File: src/rtl/vedic_mac_pkg.sv
// Shared types and constants for the vedic_mac streaming MAC stage.
// Imported by the multiplier wrapper and the top.
package vedic_mac_pkg;

   localparam int ACC_W_DEF = 40;
   localparam int CNT_W_DEF = 16;
   localparam int OP_W      = 16;
   localparam int PROD_W    = 32;

   typedef enum logic [1:0] {
      RUN   = 2'd0,
      DRAIN = 2'd1,
      HOLD  = 2'd2
   } state_t;

   // Signed add overflow: equal addend signs, different sum sign.
   function automatic logic add_ovf(
      input logic i_sa,
      input logic i_sb,
      input logic i_ss
   );
      return (i_sa == i_sb) && (i_ss != i_sa);
   endfunction

endpackage

File: src/rtl/vedic_mac_vedic1.sv
// vedic1: combinational 16x16 signed multiplier built from a
// recursive Urdhva-Tiryagbhyam tree over operand magnitudes.
module vedic1
   import vedic_mac_pkg::*;
(
   input  logic [OP_W-1:0]   i_a,
   input  logic [OP_W-1:0]   i_b,
   output logic [PROD_W-1:0] o_p
);

   function automatic logic [3:0] vm2(
      input logic [1:0] a,
      input logic [1:0] b
   );
      logic c;
      c = (a[1] & b[0]) & (a[0] & b[1]);
      return {(a[1] & b[1]) & c,
              (a[1] & b[1]) ^ c,
              (a[1] & b[0]) ^ (a[0] & b[1]),
              a[0] & b[0]};
   endfunction

   function automatic logic [7:0] vm4(
      input logic [3:0] a,
      input logic [3:0] b
   );
      logic [3:0] ll, lh, hl, hh;
      ll = vm2(a[1:0], b[1:0]);
      lh = vm2(a[1:0], b[3:2]);
      hl = vm2(a[3:2], b[1:0]);
      hh = vm2(a[3:2], b[3:2]);
      return {4'b0, ll} + {2'b0, lh, 2'b0}
           + {2'b0, hl, 2'b0} + {hh, 4'b0};
   endfunction

   function automatic logic [15:0] vm8(
      input logic [7:0] a,
      input logic [7:0] b
   );
      logic [7:0] ll, lh, hl, hh;
      ll = vm4(a[3:0], b[3:0]);
      lh = vm4(a[3:0], b[7:4]);
      hl = vm4(a[7:4], b[3:0]);
      hh = vm4(a[7:4], b[7:4]);
      return {8'b0, ll} + {4'b0, lh, 4'b0}
           + {4'b0, hl, 4'b0} + {hh, 8'b0};
   endfunction

   function automatic logic [31:0] vm16(
      input logic [15:0] a,
      input logic [15:0] b
   );
      logic [15:0] ll, lh, hl, hh;
      ll = vm8(a[7:0], b[7:0]);
      lh = vm8(a[7:0], b[15:8]);
      hl = vm8(a[15:8], b[7:0]);
      hh = vm8(a[15:8], b[15:8]);
      return {16'b0, ll} + {8'b0, lh, 8'b0}
           + {8'b0, hl, 8'b0} + {hh, 16'b0};
   endfunction

   logic [OP_W-1:0]   w_ma;
   logic [OP_W-1:0]   w_mb;
   logic [PROD_W-1:0] w_u;
   logic              w_neg;

   // 16-bit magnitude of -32768 is 0x8000, still exact unsigned.
   assign w_ma  = i_a[OP_W-1] ? (~i_a + 1'b1) : i_a;
   assign w_mb  = i_b[OP_W-1] ? (~i_b + 1'b1) : i_b;
   assign w_neg = i_a[OP_W-1] ^ i_b[OP_W-1];
   assign w_u   = vm16(w_ma, w_mb);
   assign o_p   = w_neg ? (~w_u + 1'b1) : w_u;

endmodule

File: src/rtl/vedic_mac.sv
// vedic_mac: P1 operand regs, vedic1, P2 product reg, frame
// accumulator and a valid/ready result register.
module vedic_mac
   import vedic_mac_pkg::*;
#(
   parameter int ACC_W = ACC_W_DEF,
   parameter int CNT_W = CNT_W_DEF
) (
   input  logic                    clk,
   input  logic                    rst,
   input  logic                    in_valid,
   output logic                    in_ready,
   input  logic [OP_W-1:0]         in_a,
   input  logic [OP_W-1:0]         in_b,
   input  logic                    in_last,
   output logic                    out_valid,
   input  logic                    out_ready,
   output logic signed [ACC_W-1:0] out_acc,
   output logic [CNT_W-1:0]        out_count,
   output logic                    out_ovf
);

   state_t r_state;
   state_t w_state_nxt;

   logic [OP_W-1:0]          r_a;
   logic [OP_W-1:0]          r_b;
   logic                     r_last1;
   logic                     r_v1;

   logic [PROD_W-1:0]        w_prod;
   logic signed [PROD_W-1:0] r_prod;
   logic                     r_last2;
   logic                     r_v2;

   logic signed [ACC_W-1:0]  r_acc;
   logic [CNT_W-1:0]         r_cnt;
   logic                     r_ovf;

   logic                     r_out_valid;
   logic signed [ACC_W-1:0]  r_out_acc;
   logic [CNT_W-1:0]         r_out_cnt;
   logic                     r_out_ovf;

   logic                     w_in_fire;
   logic                     w_out_fire;
   logic                     w_close;
   logic signed [ACC_W-1:0]  w_prod_ext;
   logic signed [ACC_W-1:0]  w_sum;
   logic                     w_ovf_now;
   logic [CNT_W-1:0]         w_cnt_inc;

   // in_ready decodes the state register only.
   assign in_ready   = (r_state == RUN);
   assign w_in_fire  = in_valid & in_ready;
   assign w_out_fire = r_out_valid & out_ready;
   assign w_close    = r_v2 & r_last2;

   assign out_valid  = r_out_valid;
   assign out_acc    = r_out_acc;
   assign out_count  = r_out_cnt;
   assign out_ovf    = r_out_ovf;

   always_ff @(posedge clk or posedge rst) begin
      if (rst) begin
         r_a     <= '0;
         r_b     <= '0;
         r_last1 <= 1'b0;
         r_v1    <= 1'b0;
      end else begin
         r_v1 <= w_in_fire;
         if (w_in_fire) begin
            r_a     <= in_a;
            r_b     <= in_b;
            r_last1 <= in_last;
         end
      end
   end

   vedic1 u_vedic1 (
      .i_a (r_a),
      .i_b (r_b),
      .o_p (w_prod)
   );

   always_ff @(posedge clk or posedge rst) begin
      if (rst) begin
         r_prod  <= '0;
         r_last2 <= 1'b0;
         r_v2    <= 1'b0;
      end else begin
         r_v2 <= r_v1;
         if (r_v1) begin
            r_prod  <= w_prod;
            r_last2 <= r_last1;
         end
      end
   end

   assign w_prod_ext = ACC_W'(r_prod);
   assign w_sum      = r_acc + w_prod_ext;
   assign w_ovf_now  = add_ovf(r_acc[ACC_W-1],
                               w_prod_ext[ACC_W-1],
                               w_sum[ACC_W-1]);
   assign w_cnt_inc  = (&r_cnt) ? r_cnt : r_cnt + 1'b1;

   always_ff @(posedge clk or posedge rst) begin
      if (rst) begin
         r_acc <= '0;
         r_cnt <= '0;
         r_ovf <= 1'b0;
      end else if (r_v2) begin
         if (r_last2) begin
            r_acc <= '0;
            r_cnt <= '0;
            r_ovf <= 1'b0;
         end else begin
            r_acc <= w_sum;
            r_cnt <= w_cnt_inc;
            r_ovf <= r_ovf | w_ovf_now;
         end
      end
   end

   always_ff @(posedge clk or posedge rst) begin
      if (rst) begin
         r_out_valid <= 1'b0;
         r_out_acc   <= '0;
         r_out_cnt   <= '0;
         r_out_ovf   <= 1'b0;
      end else if (w_close) begin
         r_out_valid <= 1'b1;
         r_out_acc   <= w_sum;
         r_out_cnt   <= w_cnt_inc;
         r_out_ovf   <= r_ovf | w_ovf_now;
      end else if (w_out_fire) begin
         r_out_valid <= 1'b0;
      end
   end

   always_ff @(posedge clk or posedge rst) begin
      if (rst) begin
         r_state <= RUN;
      end else begin
         r_state <= w_state_nxt;
      end
   end

   always_comb begin
      w_state_nxt = r_state;
      unique case (r_state)
         RUN: begin
            if (w_in_fire && in_last) begin
               w_state_nxt = DRAIN;
            end
         end
         DRAIN: begin
            if (w_close) begin
               w_state_nxt = HOLD;
            end
         end
         HOLD: begin
            if (w_out_fire) begin
               w_state_nxt = RUN;
            end
         end
         default: w_state_nxt = RUN;
      endcase
   end

endmodule

File: config.mk
export PLATFORM = asap7
export DESIGN_NAME = vedic_mac
export DESIGN_NICKNAME = d
export VERILOG_FILES = /design/src/rtl/vedic_mac_pkg.sv /design/src/rtl/vedic_mac_vedic1.sv /design/src/rtl/vedic_mac.sv
export SDC_FILE = /design/constraint.sdc
export NUM_CORES = 1
export LEC_CHECK = 0
export ABC_CLOCK_PERIOD_IN_PS = 840
export BUFFER_PORTS_ARGS = -buffer_cell BUFx3_ASAP7_75t_R
export CAP_MARGIN = 20
export CELL_PAD_IN_SITES_DETAIL_PLACEMENT = 0
export CELL_PAD_IN_SITES_GLOBAL_PLACEMENT = 1
export CORE_UTILIZATION = 35
export CORNER = BC
export DETAILED_ROUTE_END_ITERATION = 8
export HOLD_SLACK_MARGIN = 2.0
export MAX_ROUTING_LAYER = M5
export PLACE_DENSITY = 0.64
export SETUP_SLACK_MARGIN = 15.0
export SYNTH_ARGS = -nofsm -noshare
export SYNTH_HDL_FRONTEND = slang
export SYNTH_HIERARCHICAL = 1
export SYNTH_MINIMUM_KEEP_SIZE = 0
export SYNTH_SLANG_ARGS = --single-unit
File: constraint.sdc
# times in ps, capacitances in fF
create_clock -name clk -period 840 [get_ports clk]
set_input_delay 42 -clock clk [delete_from_list [all_inputs] [get_ports clk]]
set_output_delay 42 -clock clk [all_outputs]
set_load 3 [all_outputs]
File: asap7_excerpts/config.mk
# Some lines of asap7/config.mk
# The design's config.mk overrides what is set with ?=.
export DONT_USE_CELLS          = *x1p*_ASAP7* *xp*_ASAP7*
export DONT_USE_CELLS          += SDF* ICG*
export IO_PLACER_H             ?= M4
export IO_PLACER_V             ?= M5
export MIN_ROUTING_LAYER       ?= M2
export MIN_CLK_ROUTING_LAYER   ?= M4
export MAX_ROUTING_LAYER       ?= M7
File: asap7_excerpts/tech.lef
# Some lines of asap7/lef/asap7_tech_1x_201209.lef
LAYER M1
  TYPE ROUTING ;
  DIRECTION VERTICAL ;
  PITCH 0.036 ;
  WIDTH 0.018 ;
END M1
LAYER M2
  TYPE ROUTING ;
  DIRECTION HORIZONTAL ;
  WIDTH 0.018 ;
  PITCH 0.045 0.036 ;
END M2
LAYER M3
  TYPE ROUTING ;
  DIRECTION VERTICAL ;
  PITCH 0.036 ;
  WIDTH 0.018 ;
END M3
LAYER M4
  TYPE ROUTING ;
  DIRECTION HORIZONTAL ;
  PITCH 0.048 ;
  WIDTH 0.024 ;
END M4
LAYER M5
  TYPE ROUTING ;
  DIRECTION VERTICAL ;
  PITCH 0.048 ;
  WIDTH 0.024 ;
END M5
LAYER M6
  TYPE ROUTING ;
  DIRECTION HORIZONTAL ;
  PITCH 0.064 ;
  WIDTH 0.032 ;
END M6
LAYER M7
  TYPE ROUTING ;
  DIRECTION VERTICAL ;
  PITCH 0.064 ;
  WIDTH 0.032 ;
  TYPE ROUTING ;
  DIRECTION VERTICAL ;
END M7
# Some lines of asap7/lef/asap7sc7p5t_28_R_1x_220121a.lef
SITE asap7sc7p5t
  CLASS CORE ;
  SIZE 0.054 BY 0.270 ;
END asap7sc7p5t
File: asap7_excerpts/setRC.tcl
# Some lines of asap7/setRC.tcl
# Resistance in kohm and capacitance in fF, per um of wire. Final timing uses extracted values instead.
set_layer_rc -layer M2 -resistance 4.62311E-02 -capacitance 1.84542E-01
set_layer_rc -layer M3 -resistance 3.63251E-02 -capacitance 1.53955E-01
set_layer_rc -layer M4 -resistance 2.03083E-02 -capacitance 1.89434E-01
set_layer_rc -layer M5 -resistance 1.93005E-02 -capacitance 1.71593E-01
set_layer_rc -layer M6 -resistance 1.18619E-02 -capacitance 1.76146E-01
set_layer_rc -layer M7 -resistance 1.25311E-02 -capacitance 1.47030E-01
set_wire_rc -signal -resistance 3.23151E-02 -capacitance 1.73323E-01
set_wire_rc -clock -resistance 5.13971E-02 -capacitance 1.44549E-01
File: asap7_excerpts/cells.lib
/* An excerpt, not the whole library; the values are those that the flow read. It holds, for a
   selection of cell families, the type with the most instances after synthesis of the first run.
   Some cells of the worst setup path after layout of the first run are included. Delay tables are
   given for some arcs of that path, cut to the rows and columns near its slews and loads. Where
   several tables fit an arc's edges, the slowest sets its delay; tables that set no delay on this
   path are left out. The other tables are samples, cut to their first index points. All files have
   the units and conditions of the first. Other cells, attributes and tables are omitted. */
/* asap7/lib/NLDM/asap7sc7p5t_AO_RVT_FF_nldm_211120.lib.gz */
library (asap7sc7p5t_AO_RVT_FF_nldm_211120) {
  delay_model : table_lookup;
  capacitive_load_unit (1,ff);
  leakage_power_unit : "1pW";
  time_unit : "1ps";
  voltage_unit : "1V";
  input_threshold_pct_fall : 50;
  input_threshold_pct_rise : 50;
  nom_temperature : 0;
  nom_voltage : 0.77;
  output_threshold_pct_fall : 50;
  output_threshold_pct_rise : 50;
  slew_lower_threshold_pct_fall : 10;
  slew_lower_threshold_pct_rise : 10;
  slew_upper_threshold_pct_fall : 90;
  slew_upper_threshold_pct_rise : 90;
  operating_conditions (PVT_0P77V_0C) {
    process : 1;
    temperature : 0;
    voltage : 0.77;
  }
  lu_table_template (delay_template_7x7_x1) {
    variable_1 : input_net_transition;
    variable_2 : total_output_net_capacitance;
  }
  cell (AOI21x1_ASAP7_75t_R) {
    area : 0.11664;
    pin (Y) {
      direction : output;
      function : "(!A1 * !B) + (!A2 * !B)";
      timing () {
        related_pin : "B";
        timing_sense : negative_unate;
        timing_type : combinational;
        when : "(A1 * !A2)";
        cell_rise (delay_template_7x7_x1) {
          index_1 ("5, 10, 20");
          index_2 ("2.88, 5.76");
          values ( \
            "13.229, 20.5693", \
            "14.6989, 22.0752", \
            "17.8818, 25.2913" \
          );
        }
      }
    }
    pin (A1) {
      direction : input;
      capacitance : 1.23979;
      rise_capacitance : 1.22328;
      fall_capacitance : 1.23979;
    }
    pin (A2) {
      direction : input;
      capacitance : 1.08977;
      rise_capacitance : 1.08884;
      fall_capacitance : 1.08977;
    }
    pin (B) {
      direction : input;
      capacitance : 1.24162;
      rise_capacitance : 1.24162;
      fall_capacitance : 1.23913;
    }
  }
}
/* asap7/lib/NLDM/asap7sc7p5t_INVBUF_RVT_FF_nldm_220122.lib.gz */
library (asap7sc7p5t_INVBUF_RVT_FF_nldm_211120) {
  lu_table_template (delay_template_7x7_x1) {
    variable_1 : input_net_transition;
    variable_2 : total_output_net_capacitance;
  }
  cell (BUFx3_ASAP7_75t_R) {
    area : 0.08748;
    pin (Y) {
      direction : output;
      function : "A";
      timing () {
        related_pin : "A";
        timing_sense : positive_unate;
        timing_type : combinational;
        cell_rise (delay_template_7x7_x1) {
          index_1 ("10, 20, 40");
          index_2 ("2.88, 5.76, 11.52");
          values ( \
            "14.7776, 17.6644, 22.9715", \
            "17.495, 20.3944, 25.6585", \
            "21.1285, 24.0605, 29.4169" \
          );
        }
      }
    }
    pin (A) {
      direction : input;
      capacitance : 0.693513;
      rise_capacitance : 0.693366;
      fall_capacitance : 0.693513;
    }
  }
  cell (INVx1_ASAP7_75t_R) {
    area : 0.04374;
    leakage_power () {
      value : 32.6162;
    }
    pin (Y) {
      direction : output;
      function : "!A";
    }
    pin (A) {
      direction : input;
      capacitance : 0.683716;
      rise_capacitance : 0.683678;
      fall_capacitance : 0.683716;
    }
  }
}
/* asap7/lib/NLDM/asap7sc7p5t_OA_RVT_FF_nldm_211120.lib.gz */
library (asap7sc7p5t_OA_RVT_FF_nldm_211120) {
  lu_table_template (delay_template_7x7_x1) {
    variable_1 : input_net_transition;
    variable_2 : total_output_net_capacitance;
  }
  cell (OA31x2_ASAP7_75t_R) {
    area : 0.2187;
    pin (Y) {
      direction : output;
      function : "(A1 * B1) + (A2 * B1) + (A3 * B1)";
      timing () {
        related_pin : "A2";
        timing_sense : positive_unate;
        timing_type : combinational;
        cell_fall (delay_template_7x7_x1) {
          index_1 ("10, 20");
          index_2 ("1.44, 2.88, 5.76, 11.52");
          values ( \
            "18.0389, 20.5606, 24.7433, 32.0364", \
            "20.169, 22.7025, 26.8755, 34.1278" \
          );
        }
      }
    }
    pin (A1) {
      direction : input;
      capacitance : 0.976859;
      rise_capacitance : 0.958731;
      fall_capacitance : 0.976859;
    }
    pin (A2) {
      direction : input;
      capacitance : 0.981166;
      rise_capacitance : 0.965254;
      fall_capacitance : 0.981166;
    }
    pin (A3) {
      direction : input;
      capacitance : 1.15869;
      rise_capacitance : 1.15869;
      fall_capacitance : 1.1571;
    }
    pin (B1) {
      direction : input;
      capacitance : 0.556164;
      rise_capacitance : 0.556164;
      fall_capacitance : 0.54864;
    }
  }
}
/* asap7/lib/NLDM/asap7sc7p5t_SIMPLE_RVT_FF_nldm_211120.lib.gz */
library (asap7sc7p5t_SIMPLE_RVT_FF_nldm_250407) {
  lu_table_template (delay_template_7x7) {
    variable_1 : input_net_transition;
    variable_2 : total_output_net_capacitance;
  }
  power_lut_template (power_template_7x7) {
    variable_1 : input_transition_time;
    variable_2 : total_output_net_capacitance;
  }
  cell (NAND2x1_ASAP7_75t_R) {
    area : 0.08748;
    cell_leakage_power : 73.0228;
    leakage_power () {
      value : 73.0228;
    }
    pin (Y) {
      direction : output;
      function : "(!A) + (!B)";
      internal_power () {
        related_pin : "B";
        rise_power (power_template_7x7) {
          index_1 ("5, 10");
          index_2 ("0.72, 1.44");
          values ( \
            "0.258992, 0.283162", \
            "0.236216, 0.257186" \
          );
        }
      }
    }
    pin (A) {
      direction : input;
      capacitance : 1.07898;
      rise_capacitance : 1.07898;
      fall_capacitance : 1.04531;
    }
    pin (B) {
      direction : input;
      capacitance : 1.08055;
      rise_capacitance : 1.07894;
      fall_capacitance : 1.08055;
    }
  }
  cell (XNOR2x2_ASAP7_75t_R) {
    area : 0.16038;
    cell_leakage_power : 154.365;
    leakage_power () {
      value : 154.365;
    }
    pin (Y) {
      direction : output;
      function : "(A * B) + (!A * !B)";
      timing () {
        related_pin : "A";
        timing_sense : negative_unate;
        timing_type : combinational;
        when : "!B";
        cell_fall (delay_template_7x7) {
          index_1 ("10, 20");
          index_2 ("2.88, 5.76, 11.52");
          values ( \
            "28.4222, 32.6686, 40.0431", \
            "30.7988, 35.0457, 42.4132" \
          );
        }
      }
      internal_power () {
        related_pin : "B";
        rise_power (power_template_7x7) {
          index_1 ("5, 10");
          index_2 ("1.44, 2.88, 5.76");
          values ( \
            "1.28126, 1.30148, 1.31864", \
            "1.26902, 1.28803, 1.30624" \
          );
        }
      }
    }
    pin (A) {
      direction : input;
      capacitance : 1.08224;
      rise_capacitance : 1.07583;
      fall_capacitance : 1.08224;
    }
    pin (B) {
      direction : input;
      capacitance : 1.01434;
      rise_capacitance : 1.01434;
      fall_capacitance : 0.918217;
    }
  }
}
# --- Cells and area after synthesis of the first run, for the excerpt's cell types ---
synth_cells_by_type:
  columns: ["cell_type", "n", "total_area_um2"]
  rows:
  - ["INVx1", 303, 13.253]
  - ["NAND2x1", 211, 18.458]
  - ["XNOR2x2", 191, 30.633]
  - ["AOI21x1", 21, 2.449]
  - ["OA31x2", 17, 3.718]
  - ["BUFx3", 12, 1.050]
  - ["types not in the excerpt (45)", 1792, 253.386]
  - ["all cells", 2547, 322.947]

# --- Cell delays on the worst setup path of the routed design of the first run ---
# With extracted wires. A load is pins plus wire; the timer also models wire resistance, so a delay can differ from the table's value at that load.
layout_launch:
  path_kind: "reg2reg"
  launch_clk_at_ps: 57.5
layout_path_arcs:
  columns: ["cell_type", "arc", "edges", "input_wire_delay_ps", "in_slew_ps", "fanout", "output_load_fF", "cell_delay_ps", "out_arrival_ps"]
  rows:
  - ["DFFASRHQNx1", "CLK->QN", "rise->rise", 0.0, 13.6, 1, 0.77, 39.6, 97.2]
  - ["INVx1", "A->Y", "rise->fall", 0.1, 13.4, 2, 1.42, 8.6, 105.8]
  - ["BUFx3", "A->Y", "fall->fall", 0.1, 10.4, 5, 4.07, 16.6, 122.5]
  - ["OR3x1", "C->Y", "fall->fall", 0.2, 10.4, 1, 1.17, 22.2, 144.9]
  - ["NAND2x1", "B->Y", "fall->rise", 0.1, 10.8, 2, 1.96, 11.5, 156.6]
  - ["XNOR2x2", "A->Y", "rise->fall", 0.1, 16.6, 2, 3.11, 30.2, 186.9]
  - ["NAND2x2", "B->Y", "fall->rise", 0.2, 13.0, 1, 1.07, 8.0, 195.1]
  - ["XNOR2x2", "B->Y", "rise->fall", 0.1, 15.7, 1, 2.16, 28.1, 223.3]
  - ["FAx1", "A->SN", "fall->fall", 0.2, 10.5, 2, 1.90, 43.0, 266.4]
  - ["INVx1", "A->Y", "fall->rise", 0.2, 41.7, 1, 0.60, 11.1, 277.7]
  - ["AND2x2", "B->Y", "rise->rise", 0.0, 12.9, 2, 3.02, 19.4, 297.1]
  - ["FAx1", "A->CON", "rise->fall", 0.2, 13.2, 1, 0.80, 13.3, 310.6]
  - ["[18 not listed]", null, null, null, null, null, null, null, null]
  - ["BUFx3", "A->Y", "rise->rise", 0.1, 26.4, 4, 3.77, 19.4, 683.0]
  - ["XNOR2x2", "B->Y", "rise->fall", 0.5, 11.7, 2, 2.00, 27.0, 710.5]
  - ["AOI21x1", "B->Y", "fall->rise", 0.1, 11.0, 3, 3.03, 15.3, 725.9]
  - ["AO21x1", "A1->Y", "rise->rise", 0.3, 23.2, 1, 0.73, 15.0, 741.1]
  - ["OA21x2", "B->Y", "rise->rise", 0.1, 8.1, 2, 2.06, 17.8, 759.0]
  - ["XNOR2x2", "B->Y", "rise->fall", 0.2, 10.6, 1, 0.63, 24.4, 783.6]
  - ["OR5x1", "A->Y", "fall->fall", 0.0, 6.5, 2, 1.85, 29.6, 813.3]
  - ["OR5x1", "A->Y", "fall->fall", 0.2, 17.8, 2, 2.15, 33.4, 846.9]
  - ["OA31x2", "A2->Y", "fall->fall", 0.3, 19.5, 5, 3.78, 23.8, 871.0]
  - ["AO21x1", "B->Y", "fall->fall", 0.1, 17.7, 1, 1.12, 18.9, 890.0]
  - ["XOR2x2", "B->Y", "fall->rise", 0.1, 10.3, 1, 0.68, 24.1, 914.2]
  - ["OA21x2", "A2->Y", "rise->rise", 0.0, 6.7, 1, 0.69, 14.3, 928.6]
layout_path_end:
  arrival_time_ps: 928.6
  required_ps: 890.6
  setup_slack_ps: -38.0

==> results of run 1 <==
==> metrics by stage <==
| step | std cells | hold slack [ps] | TNS (ps) |
|---|---|---|---|
| final | 3452 | 6.82 | -319 |
| after floorplan | 2731 | 36.9 | -960 |
| after global placement | 3327 | 38.0 | -613 |
| after detailed placement | 3327 | 38.7 | -753 |
| after CTS | 3448 | 2.09 | -355 |
| after global routing | 3452 | 2.64 | -715 |
==> worst paths after layout <==
check,from,end,cells past startpoint
worst min register to register,out_acc[0],out_acc[0],1
min in group clk,in_b[11],r_b[11],3
worst max register to register,r_a[0],r_prod[29],39
max in group asynchronous,rst,out_acc[18],5
worst max-delay path,r_a[0],r_prod[29],39
worst min-delay path,rst,out_valid,4
==> flip-flops by register name, indices dropped and copies added (netlist names) <==
signal,flops
out_acc,40
out_count,16
out_ovf,1
out_valid,1
r_a,16
r_acc,40
r_b,16
r_cnt,16
r_last1,1
r_last2,1
r_ovf,1
r_prod,32
r_state,2
r_v1,1
r_v2,1
==> cell usage in the layout, fill, tap and decap left out, drive strengths merged, types with 33 or more instances in the layout <==
cell / n
AND3: 75
XNOR2: 196
FA: 116
OAI21: 33
NOR2: 62
INV: 308
OA21: 168
BUF: 572
TIEHI: 185
AND2: 148
DFFASRHQN: 185
OR3: 80
MAJ: 71
NAND2: 212
AO22: 55
AO21: 111
OR2: 118
XOR2: 121
AND4: 39
OA211: 99
==> area by class of cell <==
type,instances,area share
clock inverters,14,0.00989
inverters,304,0.0346
flip-flops and latches,185,0.182
well taps,281,0.0212
clock buffers,18,0.0142
multi-input cells,1911,0.592
tie cells,185,0.0210
repair buffers,554,0.126
==> logic make-up (layout without fill, tap and decap cells) <==
family,after synthesis,count (layout),share of synthesized area
AND/OR/NAND/NOR,805,805,0.228
other,1,185,0.000135
buffers and inverters,450,890,0.0762
flip-flops,185,185,0.217
AO/OA/AOI/OAI,602,602,0.218
adder cells (fa/ha/maj),187,187,0.102
XOR/XNOR,317,317,0.158
==> tightest hold or removal path: stages <==
cell and delay [ps]:
BUFx2 10, BUFx3 11, BUFx2 13, INVx3 24
==> metal layers <==
layer,track usage,vias to the layer above,part of all wire
M1,-,9373,-
M2,0.212,14300,0.38
M3,0.210,1174,0.54
M4,0.0152,121,0.063
M5,0.0164,0,0.020
M6,-,0,0
M7,-,-,0
==> timing repair <==
action / 4_1_cts / 5_1_grt
endpoints found under the hold margin: 54 / 0
gates cloned: 0 / 0
gates resized for setup: 7 / 3
setup endpoints to repair: 17 / 19
setup buffers: 29 / 4
pin swaps: 56 / 20
hold buffers: 60 / 0
==> key figures, run 1 <==
Synth
  • Fraction of registers with async set/reset: 1.00
  • Commonest cells post-synth: 303 x INVx1, 211 x NAND2x1, 191 x XNOR2x2, 185 x DFFASRHQNx1, 168 x OA21x2
  • Synthesized area: 323 µm²
  • Yosys top cell by area: DFFASRHQNx1
  • Mean Syn Cell Area: 0.127 µm²
  • Most area-consuming cells after synthesis: DFFASRHQNx1 22%, XNOR2x2 9.5%, FAx1 7.3%
  • Distinct cell type count after synthesis: 51
  • Yosys reg bits: 185
  • Synth Instances: 2547
  • Synth top area share: 0.217
  • Register area share after synthesis: 0.217
  • Count leader, synth: INVx1
  • Warnings from Yosys: 33
  • Synth Flop Type: DFFASRHQNx1

Global route
  • GRT Residual Overflow: 0
  • Largest net degree at the start of global routing: 109
  • Vias in the first global route: 23100
  • GRT Overall Usage: 0.122
  • First-pass GRT wire length: 12600 µm

Route
  • M3 wire length: 4380 µm
  • DR WL M4: 519 µm
  • DRT antenna net count: 0
  • Drt wl/cell: 2.37 µm
  • DRT iter0 DRCs: 661
  • WL final: 8180 µm
  • Wl on M2: 3110 µm
  • Routed via count: 25000
  • DR DRC count: 0
  • First drt pass iteration count: 6
  • Vias per cell: 7.24

Floorplan
  • Row count: 112
  • Die area: 0.00105 mm²
  • Die width: 32.4 µm
  • Die Height: 32.4 µm
  • IO Count: 96
  • Initial Util: 0.352
  • Core area: 918 µm²

Status
  • Failing checks: negative setup slack
  • Status: complete, but fails checks

Finish
  • Layout cell share with drive strength beyond 1: 0.491
  • Finished Cell Area: 386 µm²
  • Fillers: 4639
  • Fin util: 0.421
  • Antenna diode count: 0
  • FF/Latch Area: 70.1 µm²
  • Area of the multi-input gates: 229 µm²
  • Area delta synth->final: 19.6%
  • Final Net Count: 3311

Placement
  • Pre-CTS setup slack: -73.3 ps
  • Dpl hpwl: 6550 µm
  • DP Area: 369 µm²
  • I/O Buffers: 95
  • GP Congestion: 0.674

CTS
  • CTS tree: done
  • H-tree depth: 4
  • Clk buf depth: 2
  • Worst-Skew Late Latency: 78 ps
  • CTS buffer count: 17
  • CTS Root Cell: BUFx8
  • Clock sink count: 185
  • Clock-pin slew on the worst setup and hold paths: 14 ps

STA
  • Final setup margin: -38.0 ps
  • RSZ-0062 raised after global routing: yes
  • Final-report max-slew violation count: 0
  • Fmax: 1140 MHz
  • Min cycle time layout: 878 ps
  • Final setup fails: 13
  • Worst slew margin relative to its limit: 0.332
  • Final hold vios: 0
  • Fin crit share: 1.05
  • Worst clock skew: 20.7 ps
  • Worst Max-Slew Pin Slew: 214 ps

Min path
  • HP Class: in2async

Critical path
  • CP Max Fanout: 5
  • CP endpoint kind: register
  • CP peak stage delay: 47 ps
  • Top delay family on crit path: adder cells
  • Crit Path Category: reg2reg
  • Worst Path Buf+Inv: 7
  • Worst Path Required: 891 ps
  • Worst reg2reg setup slack: -38 ps
  • CP arrival: 929 ps
  • Crit path max-delay cell type: FAx1
  • Startpoint types: register

Flow run
  • Max-cap violations: 0
Power of run 1 is left out: the tool's default activity adds up to more than one toggle a clock period on the data nets, which glitch-free logic cannot reach.
==> inputs of run 2 (changes only) <==
--- a/config.mk
+++ b/config.mk
@@ -15,7 +15,7 @@
 export DETAILED_ROUTE_END_ITERATION = 8
 export HOLD_SLACK_MARGIN = 2.0
 export MAX_ROUTING_LAYER = M5
-export PLACE_DENSITY = 0.64
+export PLACE_DENSITY = 0.63
 export SETUP_SLACK_MARGIN = 15.0
 export SYNTH_ARGS = -nofsm -noshare
 export SYNTH_HDL_FRONTEND = slang
==> run 2 against run 1 <==
The flow still finishes with violations (negative setup slack). Design area increased by 0.21%. Non-clock buffer count increased by 4. Global-route usage decreased by 0.12 points. Die area unchanged. Maximum frequency decreased by 0.88%. Sequential cell count unchanged. Largest cell class unchanged.
==> key figures, run 2 (same netlist as run 1, synthesis figures left out) <==
Min path
  • HP Class: in2reg

CTS
  • Clk buf depth: 2 (unchanged)
  • Clock sink count: 185 (unchanged)
  • CTS buffer count: 17 (unchanged)
  • Clock-pin slew on the worst setup and hold paths: 15 ps (about the same)
  • Worst-Skew Late Latency: 75 ps (-3 ps)
  • CTS tree: done
  • H-tree depth: 4 (unchanged)
  • CTS Root Cell: BUFx8

Global route
  • Vias in the first global route: 22900 (-0.91%)
  • Largest net degree at the start of global routing: 107 (-1.8%)
  • GRT Residual Overflow: 0 (unchanged)
  • GRT Overall Usage: 0.121 (-0.00122)
  • First-pass GRT wire length: 12400 µm (-1.1%)

Route
  • First drt pass iteration count: 4 (-2)
  • DRT antenna net count: 0 (unchanged)
  • DRT iter0 DRCs: 521 (-21%)
  • Drt wl/cell: 2.34 µm (-1.0%)
  • Vias per cell: 7.14 (-1.4%)
  • Routed via count: 24700 (-1.3%)
  • DR DRC count: 0 (unchanged)
  • WL final: 8100 µm (-0.89%)

Critical path
  • CP peak stage delay: 45 ps (-2 ps)
  • Setup crit start: r_b[0]
  • Crit Path Category: reg2reg
  • Startpoint types: register
  • R2R Path End: r_prod[29]
  • R2R cell count: 37 (-5.1%)
  • RR Startpoint: r_b[0]
  • CP endpoint kind: register
  • Worst Path Required: 886 ps (-5 ps)
  • Worst reg2reg setup slack: -46 ps (-8 ps)
  • CP endpoint: r_prod[29]
  • Cell mode on critical path: MAJx2
  • CP Max Fanout: 8 (+3)
  • Crit path max-delay cell type: FAx1
  • CP arrival: 932 ps (+3 ps)

Floorplan
  • IO Count: 96 (unchanged)
  • Die width: 32.4 µm (unchanged)
  • Row count: 112 (unchanged)
  • Die area: 0.00105 mm² (unchanged)
  • Die Height: 32.4 µm (unchanged)
  • Core area: 918 µm² (unchanged)
  • Initial Util: 0.352 (unchanged)

STA
  • Min cycle time layout: 886 ps (+7.82 ps)
  • Fmax: 1130 MHz (-0.88%)
  • Final-report max-slew violation count: 0 (unchanged)
  • Final hold vios: 0 (unchanged)
  • RSZ-0062 raised after global routing: yes
  • Worst slew margin relative to its limit: 0.136 (-0.196)
  • Worst Max-Slew Pin Slew: 276 ps (+62.6 ps)
  • Final setup fails: 13 (unchanged)
  • Worst clock skew: 17.8 ps (-2.93 ps)
  • Fin crit share: 1.05 (+0.00931)
  • Final setup margin: -45.8 ps (-7.82 ps)

Finish
  • Layout cell share with drive strength beyond 1: 0.493 (+0.00127)
  • Antenna diode count: 0 (unchanged)
  • Final Net Count: 3315 (+0.12%)
  • Most frequent cells in the layout: 483 x BUFx3, 300 x INVx1, 210 x NAND2x1
  • Area delta synth->final: 19.8%
  • Most common cell after layout, fill and taps aside: BUFx3
  • Fillers: 4623 (-0.34%)

Status
  • Status: complete, but fails checks
  • Failing checks: negative setup slack

Placement
  • Pre-CTS setup slack: -79.9 ps (-6.60 ps)
  • GP Congestion: 0.650 (-3.5%)
  • Dpl hpwl: 6600 µm (+0.67%)
  • I/O Buffers: 95 (unchanged)

Flow run
  • Max-cap violations: 0 (unchanged)
-- run 2: worst min path at each step --
stage | cells after the start | startpoint | endpoint
floorplan | 1 | out_count[2] | out_count[2]
global placement | 1 | out_valid | out_valid
detailed placement | 1 | out_valid | out_valid
CTS | 3 | in_a[2] | r_a[2]
global route | 3 | in_a[0] | r_a[0]
finish | 3 | in_a[2] | r_a[2]
-- run 2: what timing repair did --
item	4_1_cts	5_1_grt
endpoints found under the setup margin	18	19
endpoints found under the hold margin	57	0
pin swaps	67	25
hold buffers	64	0
setup buffers	26	5
gates resized for setup	10	3
-- run 2: final cells by class --
type	count	area [µm²]	share of cell area
clock inverter	15	4.62	0.0119
multi-input combinational	1911	229	0.591
inverter	304	13.4	0.0346
tap	281	8.19	0.0212
tie	185	8.09	0.0209
sequential	185	70.1	0.181
clock buffer	17	5.31	0.0137
timing repair buffer	558	48.5	0.125
-- run 2: worst max-delay path, delay by kind of cell (launching register included) --
| kind | cells | cell delay [ps] |
|---|---|---|
| AO/OA/AOI/OAI | 7 | 133 |
| XOR/XNOR | 5 | 120 |
| adder cells (fa/ha/maj) | 10 | 277 |
| buffers and inverters | 7 | 111 |
| flip-flops | 1 | 39 |
| AND/OR/NAND/NOR | 8 | 185 |
-- run 2: layer usage --
layer	track usage	up-vias	wire length [µm]
M7	-	-	0
M6	-	0	0
M5	0.0140	0	128
M4	0.0198	98	487
M3	0.211	985	4410
M2	0.203	14200	3080
M1	-	9382	-
-- run 2: stage by stage --
step           area, µm²  utilization  setup TNS (ps)  std cells  hold WS, ps
2_1_floorplan        332            -            -960       2731         36.9
3_3_place_gp         369        0.402            -667       3329         38.0
3_5_place_dp         369        0.402            -855       3329         38.5
4_1_cts              386        0.421            -381       3451         2.08
5_1_grt              387        0.422            -744       3456         3.60
6_report             387        0.422            -374       3456         7.30
Power of run 2 is left out for the same reason.
==> inputs of run 3 (changes only) <==
--- a/config.mk
+++ b/config.mk
@@ -10,12 +10,13 @@
 export CAP_MARGIN = 20
 export CELL_PAD_IN_SITES_DETAIL_PLACEMENT = 0
 export CELL_PAD_IN_SITES_GLOBAL_PLACEMENT = 1
+export CORE_ASPECT_RATIO = 0.75
 export CORE_UTILIZATION = 35
 export CORNER = BC
 export DETAILED_ROUTE_END_ITERATION = 8
 export HOLD_SLACK_MARGIN = 2.0
 export MAX_ROUTING_LAYER = M5
-export PLACE_DENSITY = 0.63
+export PLACE_DENSITY = 0.75
 export SETUP_SLACK_MARGIN = 15.0
 export SYNTH_ARGS = -nofsm -noshare
 export SYNTH_HDL_FRONTEND = slang
==> run 3 against run 2 <==
The flow still finishes with violations (negative setup slack). Hold slack lost 1.4 ps. Sequential share of layout area barely moved. Global-route usage fell by 1.1 points.
==> key figures, run 3 (same netlist as run 1, synthesis figures left out) <==
Status
  • Status: complete, but fails checks
  • Failing checks: negative setup slack

Global route
  • First-pass GRT wire length: 11600 µm (-6.7%)
  • Vias in the first global route: 21900 (-4.4%)
  • GRT Overall Usage: 0.110 (-0.0109)
  • Largest net degree at the start of global routing: 72 (-33%)
  • GRT Residual Overflow: 0 (unchanged)

STA
  • Final setup margin: -48.7 ps (-2.91 ps)
  • Min cycle time layout: 889 ps (+2.91 ps)
  • Worst Max-Slew Pin Slew: 197 ps (-80.0 ps)
  • Worst clock skew: 17.4 ps (-0.345 ps)
  • Final-report max-slew violation count: 0 (unchanged)
  • Final hold vios: 0 (unchanged)
  • Fmax: 1130 MHz (-0.33%)
  • Final TNS setup: -436 ps (-62.1 ps)
  • Fin crit share: 1.06 (+0.00346)
  • RSZ-0062 raised after global routing: yes
  • Final setup fails: 13 (unchanged)
  • Worst slew margin relative to its limit: 0.386 (+0.250)

CTS
  • H-tree depth: 4 (unchanged)
  • CTS buffer count: 17 (unchanged)
  • Clock-pin slew on the worst setup and hold paths: 12 ps (-3 ps)
  • Worst-Skew Late Latency: 73 ps (-3 ps)
  • Clk buf depth: 2 (unchanged)
  • CTS tree: done
  • Clock sink count: 185 (unchanged)
  • CTS Root Cell: BUFx8

Route
  • DRT antenna net count: 0 (unchanged)
  • Drt wl/cell: 2.13 µm (-9.0%)
  • M3 wire length: 3360 µm (-24%)
  • DR DRC count: 0 (unchanged)
  • Routed via count: 25000 (+1.3%)
  • Vias per cell: 7.20 (+0.88%)
  • Wl on M2: 3290 µm (+7.1%)
  • DR WL M4: 660 µm (+36%)
  • DRT iter0 DRCs: 537 (+3.1%)
  • First drt pass iteration count: 4 (unchanged)
  • WL final: 7400 µm (-8.7%)

Finish
  • Most frequent cells in the layout: 455 x BUFx3, 300 x INVx1, 210 x NAND2x1
  • Area of the multi-input gates: 229 µm² (about the same)
  • Final Net Count: 3366 (+1.5%)
  • Layout cell share with drive strength beyond 1: 0.501 (+0.00802)
  • Area delta synth->final: 20.0%
  • Antenna diode count: 0 (unchanged)
  • Most common cell after layout, fill and taps aside: BUFx3
  • FF/Latch Area: 70.1 µm² (unchanged)
  • Fillers: 4585 (-0.82%)

Floorplan
  • IO Count: 96 (unchanged)
  • Die Height: 28.3 µm (-13%)
  • Die area: 0.00105 mm² (+0.12%)
  • Core area: 918 µm² (about the same)
  • Die width: 37.1 µm (+15%)
  • Row count: 97 (-13%)
  • Initial Util: 0.352 (about the same)

Critical path
  • Startpoint types: register
  • CP arrival: 942 ps (+10 ps)
  • CP Max Fanout: 5 (-3)
  • Worst Path Required: 893 ps (+7 ps)
  • Cell mode on critical path: MAJx2
  • CP peak stage delay: 45 ps (about the same)
  • R2R cell count: 34 (-8.1%)
  • Crit Path Category: reg2reg
  • CP endpoint kind: register
  • Crit path max-delay cell type: FAx1

Placement
  • I/O Buffers: 95 (unchanged)
  • Dpl hpwl: 5870 µm (-11%)
  • Pre-CTS setup slack: -67.5 ps (+12.4 ps)
  • GP Congestion: 0.673 (+3.5%)

Flow run
  • Max-cap violations: 0 (unchanged)

Min path
  • HP Class: in2async
-- run 3: path summary, 6_finish.rpt --
kind,start,endpoint,slack [ps]
setup / recovery,r_a[0],r_prod[29],-49
hold / removal,rst,out_valid,6
setup reg to reg,r_a[0],r_prod[29],-49
hold reg to reg,out_count[2],out_count[2],39
max in group asynchronous,rst,out_count[10],672
min in group clk,in_b[1],r_b[1],20
-- run 3: what timing repair did --
| item | CTS | global route |
|---|---|---|
| pin swaps | 83 | 44 |
| gates resized for setup | 8 | 2 |
| endpoints found under the setup margin | 18 | 19 |
| hold buffers | 136 | 0 |
| endpoints found under the hold margin | 74 | 0 |
| setup buffers | 28 | 6 |
-- run 3: area by class of cell --
| class | instances | area share |
|---|---|---|
| clock buffer | 24 | 0.0168 |
| clock inverter | 8 | 0.00331 |
| inverter | 304 | 0.0345 |
| multi-input combinational | 1911 | 0.590 |
| sequential | 185 | 0.181 |
| tap | 243 | 0.0183 |
| tie | 185 | 0.0209 |
| timing repair buffer | 609 | 0.135 |
-- run 3: worst max-delay path: cells and delay by family, from the launching register on --
family	cells	cell delay, ps
buf+inv	4	61
xor+xnor	5	126
flops	1	39
simple gates	7	176
fa+ha+maj	11	312
compound gates	7	150
-- run 3: layer usage --
metal,global-route usage,vias up,part of all wire
M6,-,0,0
M5,0.0122,0,0.011
M7,-,-,0
M2,0.228,14200,0.45
M1,-,9488,-
M4,0.0199,86,0.089
M3,0.155,1235,0.45
-- run 3: metrics by stage --
stage,util,hold WS [ps],std cells,cell area (µm²)
floorplan,-,36.9,2731,332
global placement,0.399,38.4,3266,366
detailed placement,0.399,38.6,3266,366
CTS,0.421,2.20,3462,387
global route,0.422,4.07,3469,388
finish,0.422,5.86,3469,388
Power of run 3 is left out for the same reason.
